$ cat config.mk
export PLATFORM = ihp-sg13g2
export DESIGN_NAME = wb_stage
export DESIGN_NICKNAME = d
export VERILOG_FILES = /design/src/rtl/wb_stage.sv
export SDC_FILE = /design/constraint.sdc
export NUM_CORES = 1
export LEC_CHECK = 0
export ABC_CLOCK_PERIOD_IN_PS = 1100
export CORE_ASPECT_RATIO = 0.75
export CORE_MARGIN = 20
export CORE_UTILIZATION = 50
export CTS_CLUSTER_DIAMETER = 80
export CTS_CLUSTER_SIZE = 8
export DETAILED_ROUTE_END_ITERATION = 8
export DONT_BUFFER_PORTS = 1
export PLACE_DENSITY = 0.79
export SLEW_MARGIN = 20
export SYNTH_ARGS = -nofsm -noshare
export SYNTH_HDL_FRONTEND = slang
export SYNTH_SLANG_ARGS = --single-unit
$ cat constraint.sdc
create_clock -name clk -period 1.1 [get_ports clk]
set_input_delay 0.055 -clock clk [delete_from_list [all_inputs] [get_ports clk]]
set_output_delay 0.055 -clock clk [all_outputs]
set_load 0.03 [all_outputs]
$ cat src/rtl/wb_stage.sv
// Writeback stage: captures ALU/load results, waits for load data, formats it,
// drives the GPR write port and forwards the write value to decode operands.
module wb_stage #(
  parameter int XLEN = 32
) (
  input  logic            clk,
  input  logic            reset,
  input  logic            in_valid,
  output logic            in_ready,
  input  logic [4:0]      in_rd_addr,
  input  logic            in_rd_en,
  input  logic            in_is_load,
  input  logic [XLEN-1:0] in_alu_result,
  input  logic [1:0]      in_load_size,
  input  logic            in_load_unsigned,
  input  logic [1:0]      in_addr_low,
  input  logic            mem_rvalid,
  input  logic [XLEN-1:0] mem_rdata,
  output logic            gpr_we_,
  output logic [4:0]      gpr_wr_addr,
  output logic [XLEN-1:0] gpr_wr_data,
  input  logic [4:0]      rd_addr_0,
  input  logic [4:0]      rd_addr_1,
  input  logic [XLEN-1:0] gpr_rd_data_0,
  input  logic [XLEN-1:0] gpr_rd_data_1,
  output logic [XLEN-1:0] op_data_0,
  output logic [XLEN-1:0] op_data_1,
  output logic            load_busy,
  output logic [4:0]      load_busy_rd
);

  localparam logic [1:0] IDLE     = 2'd0;
  localparam logic [1:0] WAIT_MEM = 2'd1;
  localparam logic [1:0] WRITE    = 2'd2;

  logic [1:0]      state;
  logic [4:0]      rd_q;
  logic            rd_en_q;
  logic [1:0]      size_q;
  logic            uns_q;
  logic [1:0]      off_q;
  logic [XLEN-1:0] data_q;

  logic            accept;
  logic            write_act;
  logic [7:0]      byte_sel;
  logic [15:0]     half_sel;
  logic [XLEN-1:0] load_data;

  assign in_ready  = (state != WAIT_MEM);
  assign accept    = in_valid && in_ready;
  assign write_act = (state == WRITE) && rd_en_q && (rd_q != 5'd0);

  assign gpr_we_     = !write_act;
  assign gpr_wr_addr = rd_q;
  assign gpr_wr_data = data_q;

  // write_act already excludes x0, so the address compare alone is safe
  assign op_data_0 = (write_act && (rd_addr_0 == rd_q)) ? data_q : gpr_rd_data_0;
  assign op_data_1 = (write_act && (rd_addr_1 == rd_q)) ? data_q : gpr_rd_data_1;

  assign load_busy    = (state == WAIT_MEM) && rd_en_q && (rd_q != 5'd0);
  assign load_busy_rd = load_busy ? rd_q : 5'd0;

  always_comb begin
    byte_sel  = mem_rdata[7:0];
    half_sel  = off_q[1] ? mem_rdata[31:16] : mem_rdata[15:0];
    load_data = mem_rdata;
    case (off_q)
      2'd0:    byte_sel = mem_rdata[7:0];
      2'd1:    byte_sel = mem_rdata[15:8];
      2'd2:    byte_sel = mem_rdata[23:16];
      default: byte_sel = mem_rdata[31:24];
    endcase
    case (size_q)
      2'b00:   load_data = uns_q ? {{(XLEN-8){1'b0}}, byte_sel}
                                 : {{(XLEN-8){byte_sel[7]}}, byte_sel};
      2'b01:   load_data = uns_q ? {{(XLEN-16){1'b0}}, half_sel}
                                 : {{(XLEN-16){half_sel[15]}}, half_sel};
      default: load_data = mem_rdata;
    endcase
  end

  always_ff @(posedge clk) begin
    if (reset) begin
      state   <= IDLE;
      rd_q    <= '0;
      rd_en_q <= 1'b0;
      size_q  <= '0;
      uns_q   <= 1'b0;
      off_q   <= '0;
      data_q  <= '0;
    end else begin
      case (state)
        WAIT_MEM: begin
          if (mem_rvalid) begin
            data_q <= load_data;
            state  <= WRITE;
          end
        end
        default: begin
          if (accept) begin
            rd_q    <= in_rd_addr;
            rd_en_q <= in_rd_en;
            size_q  <= in_load_size;
            uns_q   <= in_load_unsigned;
            off_q   <= in_addr_low;
            if (in_is_load) begin
              state <= WAIT_MEM;
            end else begin
              data_q <= in_alu_result;
              state  <= WRITE;
            end
          end else begin
            state <= IDLE;
          end
        end
      endcase
    end
  end

endmodule

$ cat ihp-sg13g2_excerpts/config.mk
# From ihp-sg13g2/config.mk (excerpt)
# The design's config.mk overrides what is set with ?=.
export DONT_USE_CELLS += \
sg13g2_lgcp_1 \
sg13g2_sighold \
sg13g2_slgcp_1 \
sg13g2_dfrbp_2
export CORE_MARGIN ?= 17.5
export PLACE_DENSITY ?= 0.65
export MIN_ROUTING_LAYER    ?= Metal2
export MAX_ROUTING_LAYER    ?= Metal5
$ cat ihp-sg13g2_excerpts/tech.lef
# From ihp-sg13g2/lef/sg13g2_tech.lef (excerpt)
LAYER Metal1
  TYPE ROUTING ;
  DIRECTION HORIZONTAL ;
  PITCH 0.42 ;
  WIDTH 0.16 ;
END Metal1
LAYER Metal2
  TYPE ROUTING ;
  DIRECTION VERTICAL ;
  PITCH 0.48 ;
  WIDTH 0.20 ;
END Metal2
LAYER Metal3
  TYPE ROUTING ;
  DIRECTION HORIZONTAL ;
  PITCH 0.42 ;
  WIDTH 0.20 ;
END Metal3
LAYER Metal4
  TYPE ROUTING ;
  DIRECTION VERTICAL ;
  PITCH 0.48 ;
  WIDTH 0.20 ;
END Metal4
LAYER Metal5
  TYPE ROUTING ;
  DIRECTION HORIZONTAL ;
  PITCH 0.42 ;
  WIDTH 0.20 ;
END Metal5
# From ihp-sg13g2/lef/sg13g2_stdcell.lef (excerpt)
SITE CoreSite
  CLASS CORE ;
  SIZE 0.48 BY 3.78 ;
END CoreSite
$ cat ihp-sg13g2_excerpts/setRC.tcl
# From ihp-sg13g2/setRC.tcl (excerpt)
# kohm/um and pF/um, for estimates until the routed wires are extracted.
set_layer_rc -layer Metal2 -resistance 2.53519E-03 -capacitance 1.69121E-04
set_layer_rc -layer Metal3 -resistance 1.54329E-03 -capacitance 1.82832E-04
set_layer_rc -layer Metal4 -resistance 6.31424E-04 -capacitance 1.66454E-04
set_layer_rc -layer Metal5 -resistance 6.84051E-04 -capacitance 8.57431E-05
set_wire_rc -signal -resistance 2.07259E-03 -capacitance 1.73072E-04
set_wire_rc -clock -resistance 2.48603E-03 -capacitance 1.44812E-04
$ cat ihp-sg13g2_excerpts/cells.lib
/* An excerpt, not the whole library; the values are those that the flow read. It holds, for a
   selection of cell families, the type with the most total area after synthesis of run 1. It also
   covers part of the worst setup path after synthesis of run 1. Delay tables are given for some
   arcs of that path, cut to the rows and columns near its slews and loads. Of an arc's conditions,
   only those that set its delay on the path are kept. Everything else is left out. */
/* ihp-sg13g2/lib/sg13g2_stdcell_typ_1p20V_25C.lib */
library (sg13g2_stdcell_typ_1p20V_25C) {
  delay_model : table_lookup;
  capacitive_load_unit (1,pf);
  leakage_power_unit : "1pW";
  time_unit : "1ns";
  voltage_unit : "1V";
  nom_temperature : 25;
  nom_voltage : 1.2;
  operating_conditions (sg13g2_stdcell_typ_1p20V_25C) {
    process : 1;
    temperature : 25;
    voltage : 1.2;
  }
  lu_table_template (TIMING_DELAY_7x7ds1) {
    variable_1 : input_net_transition;
    variable_2 : total_output_net_capacitance;
  }
  cell (sg13g2_a22oi_1) {
    area : 10.8486;
    cell_leakage_power : 138.865;
    pin (Y) {
      direction : "output";
      function : "!((A1*A2)+(B1*B2))";
      max_capacitance : 0.3;
    }
    pin (A1) {
      direction : "input";
      capacitance : 0.00310361;
    }
    pin (A2) {
      direction : "input";
      capacitance : 0.00309569;
    }
    pin (B1) {
      direction : "input";
      capacitance : 0.00303787;
    }
    pin (B2) {
      direction : "input";
      capacitance : 0.00301539;
    }
  }
  cell (sg13g2_buf_8) {
    area : 23.5872;
    pin (X) {
      direction : "output";
      function : "A";
      max_capacitance : 2.4;
      timing () {
        related_pin : "A";
        timing_sense : positive_unate;
        timing_type : combinational;
        cell_rise (TIMING_DELAY_7x7ds1) {
          index_1 ("0.3294, 0.6408");
          index_2 ("0.001, 0.1872");
          values ( \
            "0.153844, 0.234287", \
            "0.202884, 0.292883" \
          );
        }
      }
    }
    pin (A) {
      direction : "input";
      capacitance : 0.00856578;
    }
  }
  cell (sg13g2_dfrbpq_1) {
    area : 48.9888;
    cell_leakage_power : 510.516;
    pin (Q) {
      direction : "output";
      function : "IQ";
      max_capacitance : 0.3;
      timing () {
        related_pin : "CLK";
        timing_sense : non_unate;
        timing_type : rising_edge;
        cell_rise (TIMING_DELAY_7x7ds1) {
          index_1 ("0.0186, 0.0966, 0.174");
          index_2 ("0.039, 0.0648, 0.108");
          values ( \
            "0.264872, 0.336742, 0.456284", \
            "0.303134, 0.374646, 0.494267", \
            "0.328671, 0.400172, 0.519756" \
          );
        }
      }
    }
    pin (CLK) {
      direction : "input";
      capacitance : 0.00276968;
    }
    pin (D) {
      direction : "input";
      capacitance : 0.00141962;
    }
    pin (RESET_B) {
      direction : "input";
      capacitance : 0.00508666;
    }
    ff (IQ,IQN) {
      clear : "RESET_B'";
      clocked_on : "CLK";
      next_state : "D";
    }
  }
  cell (sg13g2_mux2_1) {
    area : 18.144;
    cell_leakage_power : 246.339;
    pin (X) {
      direction : "output";
      function : "(!S*A0)+(S*A1)";
      max_capacitance : 0.3;
      timing () {
        related_pin : "S";
        timing_sense : negative_unate;
        timing_type : combinational;
        when : "(A0 * !A1)";
        cell_fall (TIMING_DELAY_7x7ds1) {
          index_1 ("0.0186, 0.0966");
          index_2 ("0.001, 0.0234, 0.039, 0.0648");
          values ( \
            "0.138607, 0.204684, 0.240811, 0.299048", \
            "0.171992, 0.237997, 0.274246, 0.332492" \
          );
        }
      }
    }
    pin (A0) {
      direction : "input";
      capacitance : 0.00278055;
    }
    pin (A1) {
      direction : "input";
      capacitance : 0.00288461;
    }
    pin (S) {
      direction : "input";
      capacitance : 0.00505031;
    }
  }
  cell (sg13g2_nand2_1) {
    area : 7.2576;
    cell_leakage_power : 81.2456;
    pin (Y) {
      direction : "output";
      function : "!(A*B)";
      max_capacitance : 0.3;
    }
    pin (A) {
      direction : "input";
      capacitance : 0.00288593;
    }
    pin (B) {
      direction : "input";
      capacitance : 0.00297812;
    }
  }
  cell (sg13g2_nand4_1) {
    area : 10.8864;
    pin (Y) {
      direction : "output";
      function : "!(A*B*C*D)";
      max_capacitance : 0.3;
      timing () {
        related_pin : "D";
        timing_sense : negative_unate;
        timing_type : combinational;
        cell_fall (TIMING_DELAY_7x7ds1) {
          index_1 ("0.0186, 0.0966");
          index_2 ("0.0234, 0.039, 0.0648");
          values ( \
            "0.26089, 0.383439, 0.585524", \
            "0.289985, 0.412895, 0.615797" \
          );
        }
      }
    }
    pin (A) {
      direction : "input";
      capacitance : 0.00287103;
    }
    pin (B) {
      direction : "input";
      capacitance : 0.00301034;
    }
    pin (C) {
      direction : "input";
      capacitance : 0.00302907;
    }
    pin (D) {
      direction : "input";
      capacitance : 0.00299934;
    }
  }
  cell (sg13g2_nor3_1) {
    area : 9.072;
    cell_leakage_power : 95.0841;
    pin (Y) {
      direction : "output";
      function : "!(A+B+C)";
      max_capacitance : 0.3;
    }
    pin (A) {
      direction : "input";
      capacitance : 0.00301098;
    }
    pin (B) {
      direction : "input";
      capacitance : 0.00302226;
    }
    pin (C) {
      direction : "input";
      capacitance : 0.00289876;
    }
  }
  cell (sg13g2_nor4_2) {
    area : 21.7728;
    pin (Y) {
      direction : "output";
      function : "!(A+B+C+D)";
      max_capacitance : 0.6;
      timing () {
        related_pin : "A";
        timing_sense : negative_unate;
        timing_type : combinational;
        cell_fall (TIMING_DELAY_7x7ds1) {
          index_1 ("0.174, 0.3294");
          index_2 ("0.001, 0.0468");
          values ( \
            "0.0820734, 0.169756", \
            "0.110979, 0.227688" \
          );
        }
      }
    }
    pin (A) {
      direction : "input";
      capacitance : 0.00575888;
    }
    pin (B) {
      direction : "input";
      capacitance : 0.00571716;
    }
    pin (C) {
      direction : "input";
      capacitance : 0.00567206;
    }
    pin (D) {
      direction : "input";
      capacitance : 0.00553397;
    }
  }
}
# Yosys cells after proc, flatten, opt, wreduce, memory -nomap -nowiden
# Index checks and enable logic that the tools add are counted.
dict set report word_totals {
  ff_bits 45
  inputBits 154
  out_inout_bits 109
}
dict set report op_classes {
  n_eq_ne 10
  mux 16
  n_bitwise 1
  n_reduce_logical 14
}
# operator count
set ops {}
lappend ops {{2-to-1 mux 32 bit} 8}
lappend ops {{one-hot mux 32 bit (2 select lines)} 1}
lappend ops {{one-hot mux 8 bit (3 select lines)} 1}
lappend ops {{2-to-1 mux 16 bit} 1}
lappend ops {{== test 5 bit} 2}
lappend ops {{2-to-1 mux 2 bit} 4}
lappend ops {{logical AND 1 bit} 7}
lappend ops {{== test 2 x 1 -> 1 bit, second input constant} 3}
lappend ops {{2-to-1 mux 5 bit} 1}
lappend ops {{nonzero test 5 bit} 1}
lappend ops {{== test 2 bit, second input constant} 2}
lappend ops {{logical NOT 2 bit} 2}
lappend ops {{!= test 2 x 1 -> 1 bit, second input constant} 2}
lappend ops {{AND reduction 3 bit} 1}
lappend ops {{!= test 2 bit, second input constant} 1}
lappend ops {{AND reduction 2 bit} 1}
lappend ops {{nonzero test 2 bit} 1}
lappend ops {{logical NOT 1 bit} 1}
lappend ops {{inverter 1 bit} 1}

# Depth between registers and ports, before layout
# Gate-level depths: netlist of run 1.
dict set report logic_depth {
  word_depth 6
  depth_mapped 10
}

# Least setup slack after synthesis of run 1
# No wires, ideal clock.
dict set report synth_path {
  path_kind {register to output}
  startpoint {register rd_q[4], in the netlist gpr_wr_addr[4]}
  endpoint {output op_data_0[10]}
  arrival_time_ps 1686
  required_time_ps 1045
  setup_slack_ps -641
  stages_incl_launch_ff 7
  n_path_buf 1
  cell_sequence {dfrbpq_1 -> nor4_2 -> nand2b_2 -> nand4_1 -> nor4_2 -> buf_8 -> mux2_1}
}
dict set report synth_via {
  elab_chain_cells 4
  word_cells_on_any_way 5
}
# element line_no
set synth_rtl {}
lappend synth_rtl {{from (decl)} 37} ;# logic [4:0] rd_q;
lappend synth_rtl {{from (signal assigned)} 103} ;# rd_q <= in_rd_addr;
lappend synth_rtl {{nonzero test 5 bit} 52} ;# assign write_act = (state == WRITE) && rd_en_q && (rd_q != 5'd0);
lappend synth_rtl {{logical AND 1 bit} 52}
lappend synth_rtl {{logical AND 1 bit (*)} 59} ;# assign op_data_0 = (write_act && (rd_addr_0 == rd_q)) ? data_q : gpr_rd_data_0;
lappend synth_rtl {{2-to-1 mux 32 bit (*)} 59}
lappend synth_rtl {{to (decl)} 26} ;# output logic [XLEN-1:0] op_data_0,
# Every way passes the cells marked *; elsewhere a longest branch is shown, timed or not.

# Worst setup path after layout of run 1
dict set report layout_path {
  startpoint {register rd_q[3], in the netlist gpr_wr_addr[3]}
  endpoint {output op_data_1[2]}
}
dict set report layout_via {
  elab_chain_cells 4
  word_cells_on_any_way 5
}
# element line_no
set layout_rtl {}
lappend layout_rtl {{nonzero test 5 bit} 52}
lappend layout_rtl {{logical AND 1 bit} 52}
lappend layout_rtl {{logical AND 1 bit (*)} 60} ;# assign op_data_1 = (write_act && (rd_addr_1 == rd_q)) ? data_q : gpr_rd_data_1;
lappend layout_rtl {{2-to-1 mux 32 bit (*)} 60}
lappend layout_rtl {{to (decl)} 27} ;# output logic [XLEN-1:0] op_data_1,
# Marks and branches as above.

# The excerpt's cells in the synthesized netlist of run 1
# cell_type count area_um2
set synth_cell_usage {}
lappend synth_cell_usage {dfrbpq_1 45 2204.5}
lappend synth_cell_usage {mux2_1 64 1161.2}
lappend synth_cell_usage {nand2_1 45 326.6}
lappend synth_cell_usage {nor3_1 36 326.6}
lappend synth_cell_usage {a22oi_1 30 325.5}
lappend synth_cell_usage {buf_8 6 141.5}
lappend synth_cell_usage {nand4_1 6 65.3}
lappend synth_cell_usage {nor4_2 3 65.3}
lappend synth_cell_usage {{other types (26)} 236 2171.8}
lappend synth_cell_usage {{all cells} 471 6788.4}

# Worst setup path after synthesis of run 1, arc by arc
# No wires, ideal clock.
dict set report synth_path_start {
  path_kind {register to output}
  launch_clock_arrival_ns 0.0000
}
# cell_type arc edge_in_out in_slew_ns fanout output_load_pF cell_delay_ns out_arrival_ns
set synth_path_arcs {}
lappend synth_path_arcs {dfrbpq_1 {CLK -> Q} {rise -> rise} 0.0000 6 0.0526 0.2938 0.2938}
lappend synth_path_arcs {nor4_2 {A -> Y} {rise -> fall} 0.2202 1 0.0055 0.1002 0.3940}
lappend synth_path_arcs {nand2b_2 {B -> Y} {fall -> rise} 0.0661 2 0.0057 0.0397 0.4337}
lappend synth_path_arcs {nand4_1 {D -> Y} {rise -> fall} 0.0369 3 0.0416 0.4111 0.8448}
lappend synth_path_arcs {nor4_2 {A -> Y} {fall -> rise} 0.4727 5 0.0363 0.4227 1.2676}
lappend synth_path_arcs {buf_8 {A -> X} {rise -> rise} 0.3787 10 0.0510 0.1836 1.4512}
lappend synth_path_arcs {mux2_1 {S -> X} {rise -> fall} 0.0529 1 0.0300 0.2346 1.6858}
dict set report synth_path_end {
  arrival_time_ns 1.6858
  required_time_ns 1.0450
  setup_slack_ns -0.6408
}

==> results.sh, run 1 <==
export IMPL_final_max_slew_viol_count=0
export IMPL_nWellTaps=0
export IMPL_diodes=0
export IMPL_cts_buffers=9
export IMPL_clock_sinks=45
export IMPL_clkTransAtPathRegs_ps=50
export IMPL_pwr_share_clk_pct=17.5
export IMPL_drc_errors=0
export IMPL_initial_core_util_pct=53.6
export IMPL_ys_seq_area_share_pct=32.5
export IMPL_path_max_fanout=3
export IMPL_nFillCells=505
export IMPL_swShare_pct=26.1
export IMPL_grt_usage_pct=12.5
export IMPL_routed_wl_um=25200
export IMPL_grt_use_metal4_pct=0.280
export IMPL_num_vias=4376
export IMPL_post_dp_hpwl_um=18600
export IMPL_syn_area_per_cell_um2=14.4
export IMPL_cts_tree="done"
export IMPL_finalPower_w=0.00433
export IMPL_finish_utilization_pct=76.8
export IMPL_gp_congestion=0.638
export IMPL_grt_start_max_net_pins=30
export IMPL_drt_iter0_drc=354
export IMPL_cap_violations=0
export IMPL_grt_use_metal2_pct=31.0
export IMPL_max_clock_path_buffers=2
export IMPL_synth_distinct_cells=34
export IMPL_violations="hold timing, setup timing"
export IMPL_busiest_layer="Metal2"
export IMPL_post_route_min_period_ps=1570
export IMPL_leakagePower_nw=278
export IMPL_max_vdd_ir_drop_mv=8.29
export IMPL_crit_arrival_ps=1520
export IMPL_use_metal3_pct=20.2
export IMPL_viasPerCell=6.76
export IMPL_syn_inst=471
export IMPL_h_tree_depth=3
export IMPL_drive_gt1_share_pct=33.4
export IMPL_worstPathRequired_ps=1040
export IMPL_ys_seq_elements=45
export IMPL_yosysWarningCount=1
export IMPL_worstMarginPinSlew_ps=261
export IMPL_synth_area_mm2=0.00679
export IMPL_die_height_um=141
export IMPL_hold_viol=1
export IMPL_syn_to_final_growth_pct=43.1
export IMPL_rsz0062_at_grt="yes"
export IMPL_powerDensity_mw_per_mm2=446
export IMPL_gr_total_overflow=0
export IMPL_skew_ps=10.2
export IMPL_ios=263
export IMPL_place_ws_ps=-213
export IMPL_p_sw_w=0.00113
export IMPL_numPortBuffers=0
export IMPL_cp_end_kind="output port"
export IMPL_fmax_ghz=0.635
export IMPL_drv_fanout=0
export IMPL_worst_setup_path_start_kind="register"
export IMPL_min_path_type="primary input to register"
export IMPL_clock_latency_ps=240
export IMPL_holdWs_ps=-4.97
export IMPL_nets=796
export IMPL_multi_input_area_mm2=0.00439
export IMPL_dieArea_mm2=0.0246
export IMPL_pwr_share_seq_pct=58.0
export IMPL_fin_ws_ps=-475
export IMPL_final_instance_count_excl_fill=647
export IMPL_slew_headroom_pct=89.6
export IMPL_final_antenna_net_count=0
export IMPL_grt_pass1_vias=4058
export IMPL_critPathKind="register to output port"
export IMPL_internal_power_w=0.00320
export IMPL_grt_pass1_wl_um=33600
export IMPL_share_comb_of_total_power_pct=24.5
export IMPL_synth_main_ff_cell="dfrbpq_1"
export IMPL_antenna_found_initial=0
export IMPL_rows=25
export IMPL_seqCellArea_mm2=0.00222
export IMPL_period_share_pct=143
export IMPL_placedCellCount=555
export IMPL_drt_pass1_iter_count=5
export IMPL_coreArea_mm2=0.0127
export IMPL_wire_per_inst_um=39.0
export IMPL_cts_root_buf="buf_4"
export IMPL_setup_violations=100
export IMPL_die_x_um=175
export IMPL_status="finished, violations left"
-- cell families (layout without fill, tap and decap cells) --
kind of cell / after synthesis / count (layout) / share of synthesized area (%)
other cells: 1 / 45 / 0.107
buf+inv: 76 / 208 / 8.98
compound gates: 98 / 98 / 15.4
xor+xnor: 10 / 10 / 2.14
simple gates: 173 / 173 / 22.6
flops: 45 / 45 / 32.5
mux: 68 / 68 / 18.3
-- worst paths after layout --
| path | from | to | slack, ps | depth (start not counted) |
|---|---|---|---|---|
| max | gpr_wr_addr[3]$_SDFFE_PP0P_ | op_data_1[2] | -470 | 8 |
| min | reset | gpr_wr_data[23]$_SDFFE_PP0P_ | -5 | 3 |
| min reg2reg | uns_q$_SDFFE_PP0P_ | uns_q$_SDFFE_PP0P_ | 340 | 2 |
| max reg2reg | state[0]$_SDFFE_PP0P_ | gpr_wr_data[24]$_SDFFE_PP0P_ | -110 | 8 |
-- sequential cells by signal, summed over array words and instances, names as in the netlist --
signal,cells
gpr_wr_addr,5
gpr_wr_data,32
off_q,2
rd_en_q,1
size_q,2
state,2
uns_q,1
-- layout make-up --
| type | count | share of cell area, % |
|---|---|---|
| Clock inverter | 3 | 0.168 |
| Timing Repair Buffer | 158 | 24.8 |
| Tie cell | 45 | 3.36 |
| Multi-Input combinational cell | 349 | 45.2 |
| Sequential cell | 45 | 22.8 |
| Inverter | 34 | 1.96 |
| Clock buffer | 13 | 1.64 |
-- synthesized netlist by cell type (8+ instances only) --
cell	n	area share [%]
a21oi_1	21	2.8
a221oi_1	16	3.4
a22oi_1	30	4.8
and2_1	8	1.1
buf_1	31	3.3
dfrbpq_1	45	32
inv_1	33	2.6
mux2_1	64	17
nand2_1	45	4.8
nand2b_1	24	3.2
nand3_1	10	1.3
nor2_1	22	2.4
nor3_1	36	4.8
o21ai_1	27	3.6
-- placed cells by master, fill, tap and decap left out, types with 4 or more instances in the layout --
| master | synthesis | routed |
|---|---|---|
| a22oi_1 | 30 | 30 |
| nor3_1 | 36 | 6 |
| nand2_1 | 45 | 37 |
| tiehi | 1 | 45 |
| dlygate4sd3_1 | 0 | 36 |
| buf_8 | 6 | 29 |
| dfrbpq_1 | 45 | 38 |
| nor3_2 | 0 | 30 |
| nand4_1 | 6 | 6 |
| dfrbpq_2 | 0 | 7 |
| xor2_1 | 4 | 4 |
| inv_1 | 33 | 36 |
| a21oi_1 | 21 | 16 |
| mux2_2 | 4 | 66 |
| nor2_1 | 22 | 20 |
| buf_4 | 2 | 14 |
| buf_2 | 3 | 27 |
| buf_16 | 0 | 10 |
| nand2_2 | 0 | 8 |
| a21oi_2 | 1 | 6 |
| nor4_2 | 3 | 4 |
| or3_1 | 5 | 5 |
| o21ai_1 | 27 | 27 |
| nand2b_1 | 24 | 24 |
| buf_1 | 31 | 55 |
| nand3_1 | 10 | 10 |
| xnor2_1 | 6 | 6 |
| a221oi_1 | 16 | 16 |
| and2_2 | 0 | 6 |
-- per-layer routing --
metal / part of all wire, % / wire (um)
Metal5: 0.11 / 28
Metal4: 7.2 / 1820
Metal3: 46 / 11500
Metal2: 47 / 11900
-- power groups by stage --
stage	Combinational (W)	Sequential (W)	Clock, W
2_1_floorplan	0.000565	0.00251	0
3_3_place_gp	0.000728	0.00253	0
3_5_place_dp	0.000753	0.00254	0
4_1_cts	0.000932	0.00251	0.000767
5_1_grt	0.00112	0.00252	0.000836
6_report	0.00106	0.00251	0.000759
-- what timing repair did --
action,CTS,global route
pin swaps,15,31
endpoints found under the hold margin,30,4
setup buffers,27,18
hold buffers,32,4
gates resized for setup,73,50
endpoints found under the setup margin,102,109
gates cloned,0,0
-- worst max-delay path, cell delays in order, from the launching register on --
cell	delay, ps
dfrbpq_2	200
buf_1	90
xnor2_1	100
nand3_1	120
nor4_2	250
buf_8	140
buf_1	90
buf_8	70
mux2_2	220
-- metrics by stage --
stage | cell area [um2] | TNS, ps
floorplan | 7280 | -32330
CTS | 9190 | -28990
detailed placement | 7870 | -11630
global route | 9720 | -36990
finish | 9720 | -28520
global placement | 7870 | -8710
Power figures use the tool's default switching activity.
==> run 2, diff against run 1 <==
--- a/config.mk
+++ b/config.mk
@@ -5,7 +5,7 @@
 export SDC_FILE = /design/constraint.sdc
 export NUM_CORES = 1
 export LEC_CHECK = 0
-export ABC_CLOCK_PERIOD_IN_PS = 1100
+export ABC_CLOCK_PERIOD_IN_PS = 1550
 export CORE_ASPECT_RATIO = 0.75
 export CORE_MARGIN = 20
 export CORE_UTILIZATION = 50
@@ -13,7 +13,8 @@
 export CTS_CLUSTER_SIZE = 8
 export DETAILED_ROUTE_END_ITERATION = 8
 export DONT_BUFFER_PORTS = 1
-export PLACE_DENSITY = 0.79
+export GPL_ROUTABILITY_DRIVEN = 0
+export PLACE_DENSITY = 0.76
 export SLEW_MARGIN = 20
 export SYNTH_ARGS = -nofsm -noshare
 export SYNTH_HDL_FRONTEND = slang
==> constraint.sdc (replaced) <==
create_clock -name clk -period 1.55 [get_ports clk]
set_input_delay 0.0775 -clock clk [delete_from_list [all_inputs] [get_ports clk]]
set_output_delay 0.0775 -clock clk [all_outputs]
set_load 0.03 [all_outputs]
==> results.sh, run 2 (synthesized netlist as in run 1, its figures left out) <==
export IMPL_viasPerCell=6.54
export IMPL_cts_tree="done"
export IMPL_worstPathRequired_ps=1470
export IMPL_worstMarginPinSlew_ps=377
export IMPL_violations="setup timing"
export IMPL_die_height_um=141
export IMPL_nFillCells=652
export IMPL_nets=725
export IMPL_drt_iter0_drc=340
export IMPL_largest_reg_flops=32
export IMPL_clkTransAtPathRegs_ps=50
export IMPL_final_antenna_net_count=0
export IMPL_multi_input_area_mm2=0.00408
export IMPL_setup_violations=16
export IMPL_dieArea_mm2=0.0246
export IMPL_powerDensity_mw_per_mm2=349
export IMPL_max_clock_path_buffers=2
export IMPL_wl_metal3_um=10200
export IMPL_die_x_um=175
export IMPL_diodes=0
export IMPL_crit_reg2reg_capture="state[0]$_SDFFE_PP0P_"
export IMPL_cts_root_buf="buf_4"
export IMPL_critPathSlowestCell="mux2_2"
export IMPL_h_tree_depth=3
export IMPL_syn_to_final_growth_pct=19.8
export IMPL_drive_gt1_share_pct=18.6
export IMPL_p_sw_w=0.000715
export IMPL_final_area_mm2=0.00813
export IMPL_swShare_pct=25.1
export IMPL_wl_metal4_um=870
export IMPL_clock_sinks=45
export IMPL_slew_headroom_pct=85.0
export IMPL_min_path_type="primary input to register"
export IMPL_critical_path_buf_inv_count=5
export IMPL_max_vdd_ir_drop_mv=3.82
export IMPL_seqCellArea_mm2=0.00221
export IMPL_coreArea_mm2=0.0127
export IMPL_critPathKind="register to output port"
export IMPL_worst_setup_path_start_kind="register"
export IMPL_place_area_mm2=0.00726
export IMPL_reg2regPathDepth=6
export IMPL_clock_latency_ps=240
export IMPL_cpPeakStageDelay_ps=220
export IMPL_finalPower_w=0.00284
export IMPL_status="finished, violations left"
export IMPL_hold_depth=3
export IMPL_fin_ws_ps=-23.7
export IMPL_dr_max_layer_used="Metal5"
export IMPL_path_max_fanout=8
export IMPL_cap_violations=0
export IMPL_initial_core_util_pct=53.6
export IMPL_path_cells="buf_8 -> xnor2_1 -> nand3_1 -> nor4_2 -> buf_2 -> buf_8 -> buf_16 -> buf_16 -> mux2_2"
export IMPL_grt_start_max_net_pins=28
export IMPL_layout_common_cells="mux2_2, buf_1, nand2_1, tiehi, dfrbpq_1"
export IMPL_crit_cells=9
export IMPL_leakagePower_nw=333
export IMPL_hold_path_startpoint="reset"
export IMPL_cp_top_family="buffers and inverters"
export IMPL_grt_usage_pct=11.2
export IMPL_ios=263
export IMPL_post_route_min_period_ps=1570
export IMPL_post_dp_hpwl_um=17800
export IMPL_antenna_found_initial=0
export IMPL_share_comb_of_total_power_pct=18.7
export IMPL_timing_rr_start="state[0]$_SDFFE_PP0P_"
export IMPL_cts_buffers=9
export IMPL_drt_pass1_iter_count=5
export IMPL_rrSetupSlack_ps=120
export IMPL_skew_ps=10.7
export IMPL_numPortBuffers=0
export IMPL_grt_pass1_wl_um=30100
export IMPL_pwr_share_seq_pct=62.6
export IMPL_nWellTaps=0
export IMPL_final_max_slew_viol_count=0
export IMPL_gr_total_overflow=0
export IMPL_internal_power_w=0.00213
export IMPL_num_vias=3769
export IMPL_period_share_pct=102
export IMPL_metal2_length_um=10500
export IMPL_final_common_cell="mux2_2"
export IMPL_wire_per_inst_um=37.6
export IMPL_holdWs_ps=18.5
export IMPL_tns_ps=-252
export IMPL_grt_pass1_vias=3672
export IMPL_cp_end_kind="output port"
export IMPL_crit_arrival_ps=1500
export IMPL_drv_fanout=0
export IMPL_fmax_ghz=0.635
export IMPL_rsz0062_at_grt="yes"
export IMPL_holdPathEnd="gpr_wr_data[20]$_SDFFE_PP0P_"
export IMPL_routed_wl_um=21600
export IMPL_rows=25
export IMPL_pwr_share_clk_pct=18.6
export IMPL_hold_viol=0
export IMPL_drc_errors=0
## run 2: cell types whose count changed in the layout (fill, tap and decap cells not counted), moves of 8 or more
cell | before | now
nor3_1 | 6 | 36
nor3_2 | 30 | 0
buf_2 | 27 | 6
buf_8 | 29 | 11
dlygate4sd3_1 | 36 | 19
nand2_1 | 37 | 45
nand2_2 | 8 | 0
## run 2: metrics by stage
stage / worst slack [ps] / utilization [%] / cells
2_1_floorplan: -84.4 / - / 515
3_3_place_gp: 118 / 57.4 / 525
3_5_place_dp: 99.5 / 57.4 / 525
4_1_cts: -44.5 / 63.1 / 569
5_1_grt: -111 / 64.3 / 576
6_report: -23.7 / 64.3 / 576
## run 2: metal layers
layer / track usage (%) / vias to the layer above
Metal1: - / 1855
Metal2: 27.2 / 1746
Metal3: 18.7 / 155
Metal4: 0 / 13
Metal5: 0 / -
## run 2: worst max path at each step
stage                                            from  slack (ps)             to
after floorplan           gpr_wr_addr[3]$_SDFFE_PP0P_         -80  op_data_0[10]
after global placement    gpr_wr_addr[1]$_SDFFE_PP0P_         120  op_data_0[18]
after detailed placement  gpr_wr_addr[4]$_SDFFE_PP0P_         100  op_data_0[16]
after CTS                 gpr_wr_addr[4]$_SDFFE_PP0P_         -40  op_data_1[20]
after global routing      gpr_wr_addr[2]$_SDFFE_PP0P_        -110  op_data_0[18]
final                     gpr_wr_addr[0]$_SDFFE_PP0P_         -20  op_data_0[19]
## run 2: area by class of cell
class                           instances  area share (%)
Clock inverter                          3           0.201
Sequential cell                        45            27.2
Clock buffer                           13            1.96
Timing Repair Buffer                   87            14.2
Multi-Input combinational cell        349            50.1
Inverter                               34            2.30
Tie cell                               45            4.02
## run 2: repair_timing
item / CTS / global route
resized for setup: 18 / 10
endpoints found under the setup margin: 39 / 61
endpoints found under the hold margin: 27 / 0
pin swaps: 3 / 8
setup buffers: 9 / 3
hold buffers: 19 / 0
## run 2: power groups by stage
stage	clock, W	combinational, W	sequential, W
floorplan	0	0.000391	0.00178
global placement	0	0.000455	0.00180
detailed placement	0	0.000467	0.00180
CTS	0.000541	0.000513	0.00178
global route	0.000584	0.000572	0.00179
finish	0.000530	0.000532	0.00178
## run 2: worst reg2reg max path, stage by stage (launching register included)
cell and delay [ps]:
dfrbpq_1 190, nor2b_1 130, inv_2 110, nand3_1 60
dlygate4sd3_1 370, a21oi_1 60, dlygate4sd3_1 390
==> run 3, diff against run 2 <==
--- a/config.mk
+++ b/config.mk
@@ -6,7 +6,7 @@
 export NUM_CORES = 1
 export LEC_CHECK = 0
 export ABC_CLOCK_PERIOD_IN_PS = 1550
-export CORE_ASPECT_RATIO = 0.75
+export CORE_ASPECT_RATIO = 1.5
 export CORE_MARGIN = 20
 export CORE_UTILIZATION = 50
 export CTS_CLUSTER_DIAMETER = 80
==> results.sh, run 3 (synthesized netlist as in run 1, its figures left out) <==
export IMPL_setup_violations=33
export IMPL_clkTransAtPathRegs_ps=30
export IMPL_hold_depth=2
export IMPL_crit_path_frequent_cell="buf_1"
export IMPL_worstPathRequired_ps=1470
export IMPL_swShare_pct=24.6
export IMPL_largest_reg_flops=32
export IMPL_diodes=0
export IMPL_cp_end_kind="output port"
export IMPL_final_common_cell="mux2_2"
export IMPL_rows=37
export IMPL_reg2regPathDepth=9
export IMPL_critical_path_buf_inv_count=4
export IMPL_critPathKind="register to output port"
export IMPL_cts_buffers=9
export IMPL_num_vias=3877
export IMPL_violations="setup timing"
export IMPL_h_tree_depth=3
export IMPL_drc_errors=0
export IMPL_clock_latency_ps=180
export IMPL_slew_headroom_pct=84.1
export IMPL_share_comb_of_total_power_pct=16.1
export IMPL_drive_gt1_share_pct=18.7
export IMPL_crit_cells=8
export IMPL_routed_wl_um=22500
export IMPL_post_dp_hpwl_um=18600
export IMPL_drt_iter0_drc=286
export IMPL_seqCellArea_mm2=0.00221
export IMPL_cts_tree="done"
export IMPL_nets=715
export IMPL_place_area_mm2=0.00738
export IMPL_gr_total_overflow=0
export IMPL_multi_input_area_mm2=0.00408
export IMPL_initial_core_util_pct=51.3
export IMPL_skew_ps=4.61
export IMPL_wire_per_inst_um=39.8
export IMPL_worst_setup_path_start_kind="register"
export IMPL_clock_sinks=45
export IMPL_worstMarginPinSlew_ps=399
export IMPL_grt_start_max_net_pins=22
export IMPL_grt_pass1_vias=3622
export IMPL_final_instance_count_excl_fill=566
export IMPL_fmax_ghz=0.610
export IMPL_syn_to_final_growth_pct=19.5
export IMPL_cp_top_family="simple AND/OR/NAND/NOR gates"
export IMPL_max_clock_path_buffers=2
export IMPL_p_sw_w=0.000755
export IMPL_nWellTaps=0
export IMPL_antenna_found_initial=0
export IMPL_period_share_pct=106
export IMPL_coreArea_mm2=0.0132
export IMPL_pwr_share_seq_pct=58.4
export IMPL_die_height_um=183
export IMPL_cts_root_buf="buf_8"
export IMPL_placedCellCount=528
export IMPL_die_x_um=135
export IMPL_grt_pass1_wl_um=30600
export IMPL_final_max_slew_viol_count=0
export IMPL_fin_ws_ps=-90.5
export IMPL_numPortBuffers=0
export IMPL_ios=263
export IMPL_path_cells="xnor2_1 -> nand3_1 -> nor4_2 -> buf_8 -> buf_16 -> buf_1 -> buf_1 -> mux2_2"
export IMPL_internal_power_w=0.00232
export IMPL_rsz0062_at_grt="yes"
export IMPL_dieArea_mm2=0.0247
export IMPL_min_path_type="primary input to register"
export IMPL_tns_ps=-1230
export IMPL_path_max_fanout=6
export IMPL_cpPeakStageDelay_ps=270
export IMPL_final_area_mm2=0.00811
export IMPL_cap_violations=0
export IMPL_grt_usage_pct=11.8
export IMPL_leakagePower_nw=369
export IMPL_drt_pass1_iter_count=5
export IMPL_final_antenna_net_count=0
export IMPL_layout_common_cells="mux2_2, buf_1, nand2_1, tiehi, dfrbpq_1"
export IMPL_pwr_share_clk_pct=25.5
export IMPL_hold_viol=0
export IMPL_critPathSlowestCell="dfrbpq_2"
export IMPL_post_route_min_period_ps=1640
export IMPL_drv_fanout=0
export IMPL_viasPerCell=6.85
export IMPL_status="finished, violations left"
export IMPL_powerDensity_mw_per_mm2=379
export IMPL_max_vdd_ir_drop_mv=4.47
export IMPL_crit_arrival_ps=1560
export IMPL_nFillCells=728
==> run 3: worst paths after layout <==
kind                                    start                            to  slack [ps]
hold reg to reg          rd_en_q$_SDFFE_PP0P_          rd_en_q$_SDFFE_PP0P_         320
hold / removal                       in_valid         state[0]$_SDFFE_PP0P_          10
setup / recovery  gpr_wr_addr[2]$_SDFFE_PP0P_                 op_data_0[24]         -90
setup reg to reg        state[0]$_SDFFE_PP0P_  gpr_wr_data[28]$_SDFFE_PP0P_         130
==> run 3: timing repair <==
| action | 4_1_cts | 5_1_grt |
|---|---|---|
| endpoints found under the hold margin | 19 | 1 |
| setup buffers | 7 | 6 |
| setup endpoints to repair | 49 | 69 |
| hold buffers | 6 | 1 |
| cloned | 0 | 0 |
| resized for setup | 10 | 12 |
| pin swaps | 2 | 4 |
==> run 3: final cells by class <==
type                    instances  share of cell area (%)
repair buffers                 77                    13.0
clock buffers                  13                    2.97
tie cells                      45                    4.03
inverters                      34                    2.30
flip-flops and latches         45                    27.3
multi-input cells             349                    50.2
clock inverters                 3                   0.201
==> run 3: routing by layer <==
metal | vias up | routed length (um) | track usage [%]
Metal1 | 1836 | - | -
Metal2 | 1860 | 12700 | 33.3
Metal3 | 181 | 8800 | 15.8
Metal4 | 0 | 1060 | 0.376
Metal5 | - | 0 | 0
==> run 3: power by group through the flow <==
stage	Combinational [W]	Sequential (W)	Clock, W
2_1_floorplan	0.000391	0.00178	0
3_3_place_gp	0.000454	0.00181	0
3_5_place_dp	0.000464	0.00181	0
4_1_cts	0.000483	0.00180	0.000791
5_1_grt	0.000536	0.00180	0.000836
6_report	0.000496	0.00180	0.000784
==> run 3: worst reg2reg max path, stage delays in order, from the launching register on <==
cell,delay [ps]
dfrbpq_1,180
nor2b_1,130
buf_1,160
buf_2,160
buf_1,150
buf_1,180
nor2_1,80
nor3_1,100
a22oi_1,90
o21ai_1,70
==> run 3: stage by stage <==
step                      power (W)  hold slack, ps  util (%)  worst slack, ps
after floorplan             0.00218             183         -            -84.4
after global placement      0.00226             175      55.8             71.5
after detailed placement    0.00227             164      55.8             14.4
after CTS                   0.00307            3.94      59.8            -95.4
after global routing        0.00318            5.59      61.4             -162
final                       0.00308            14.0      61.4            -90.5
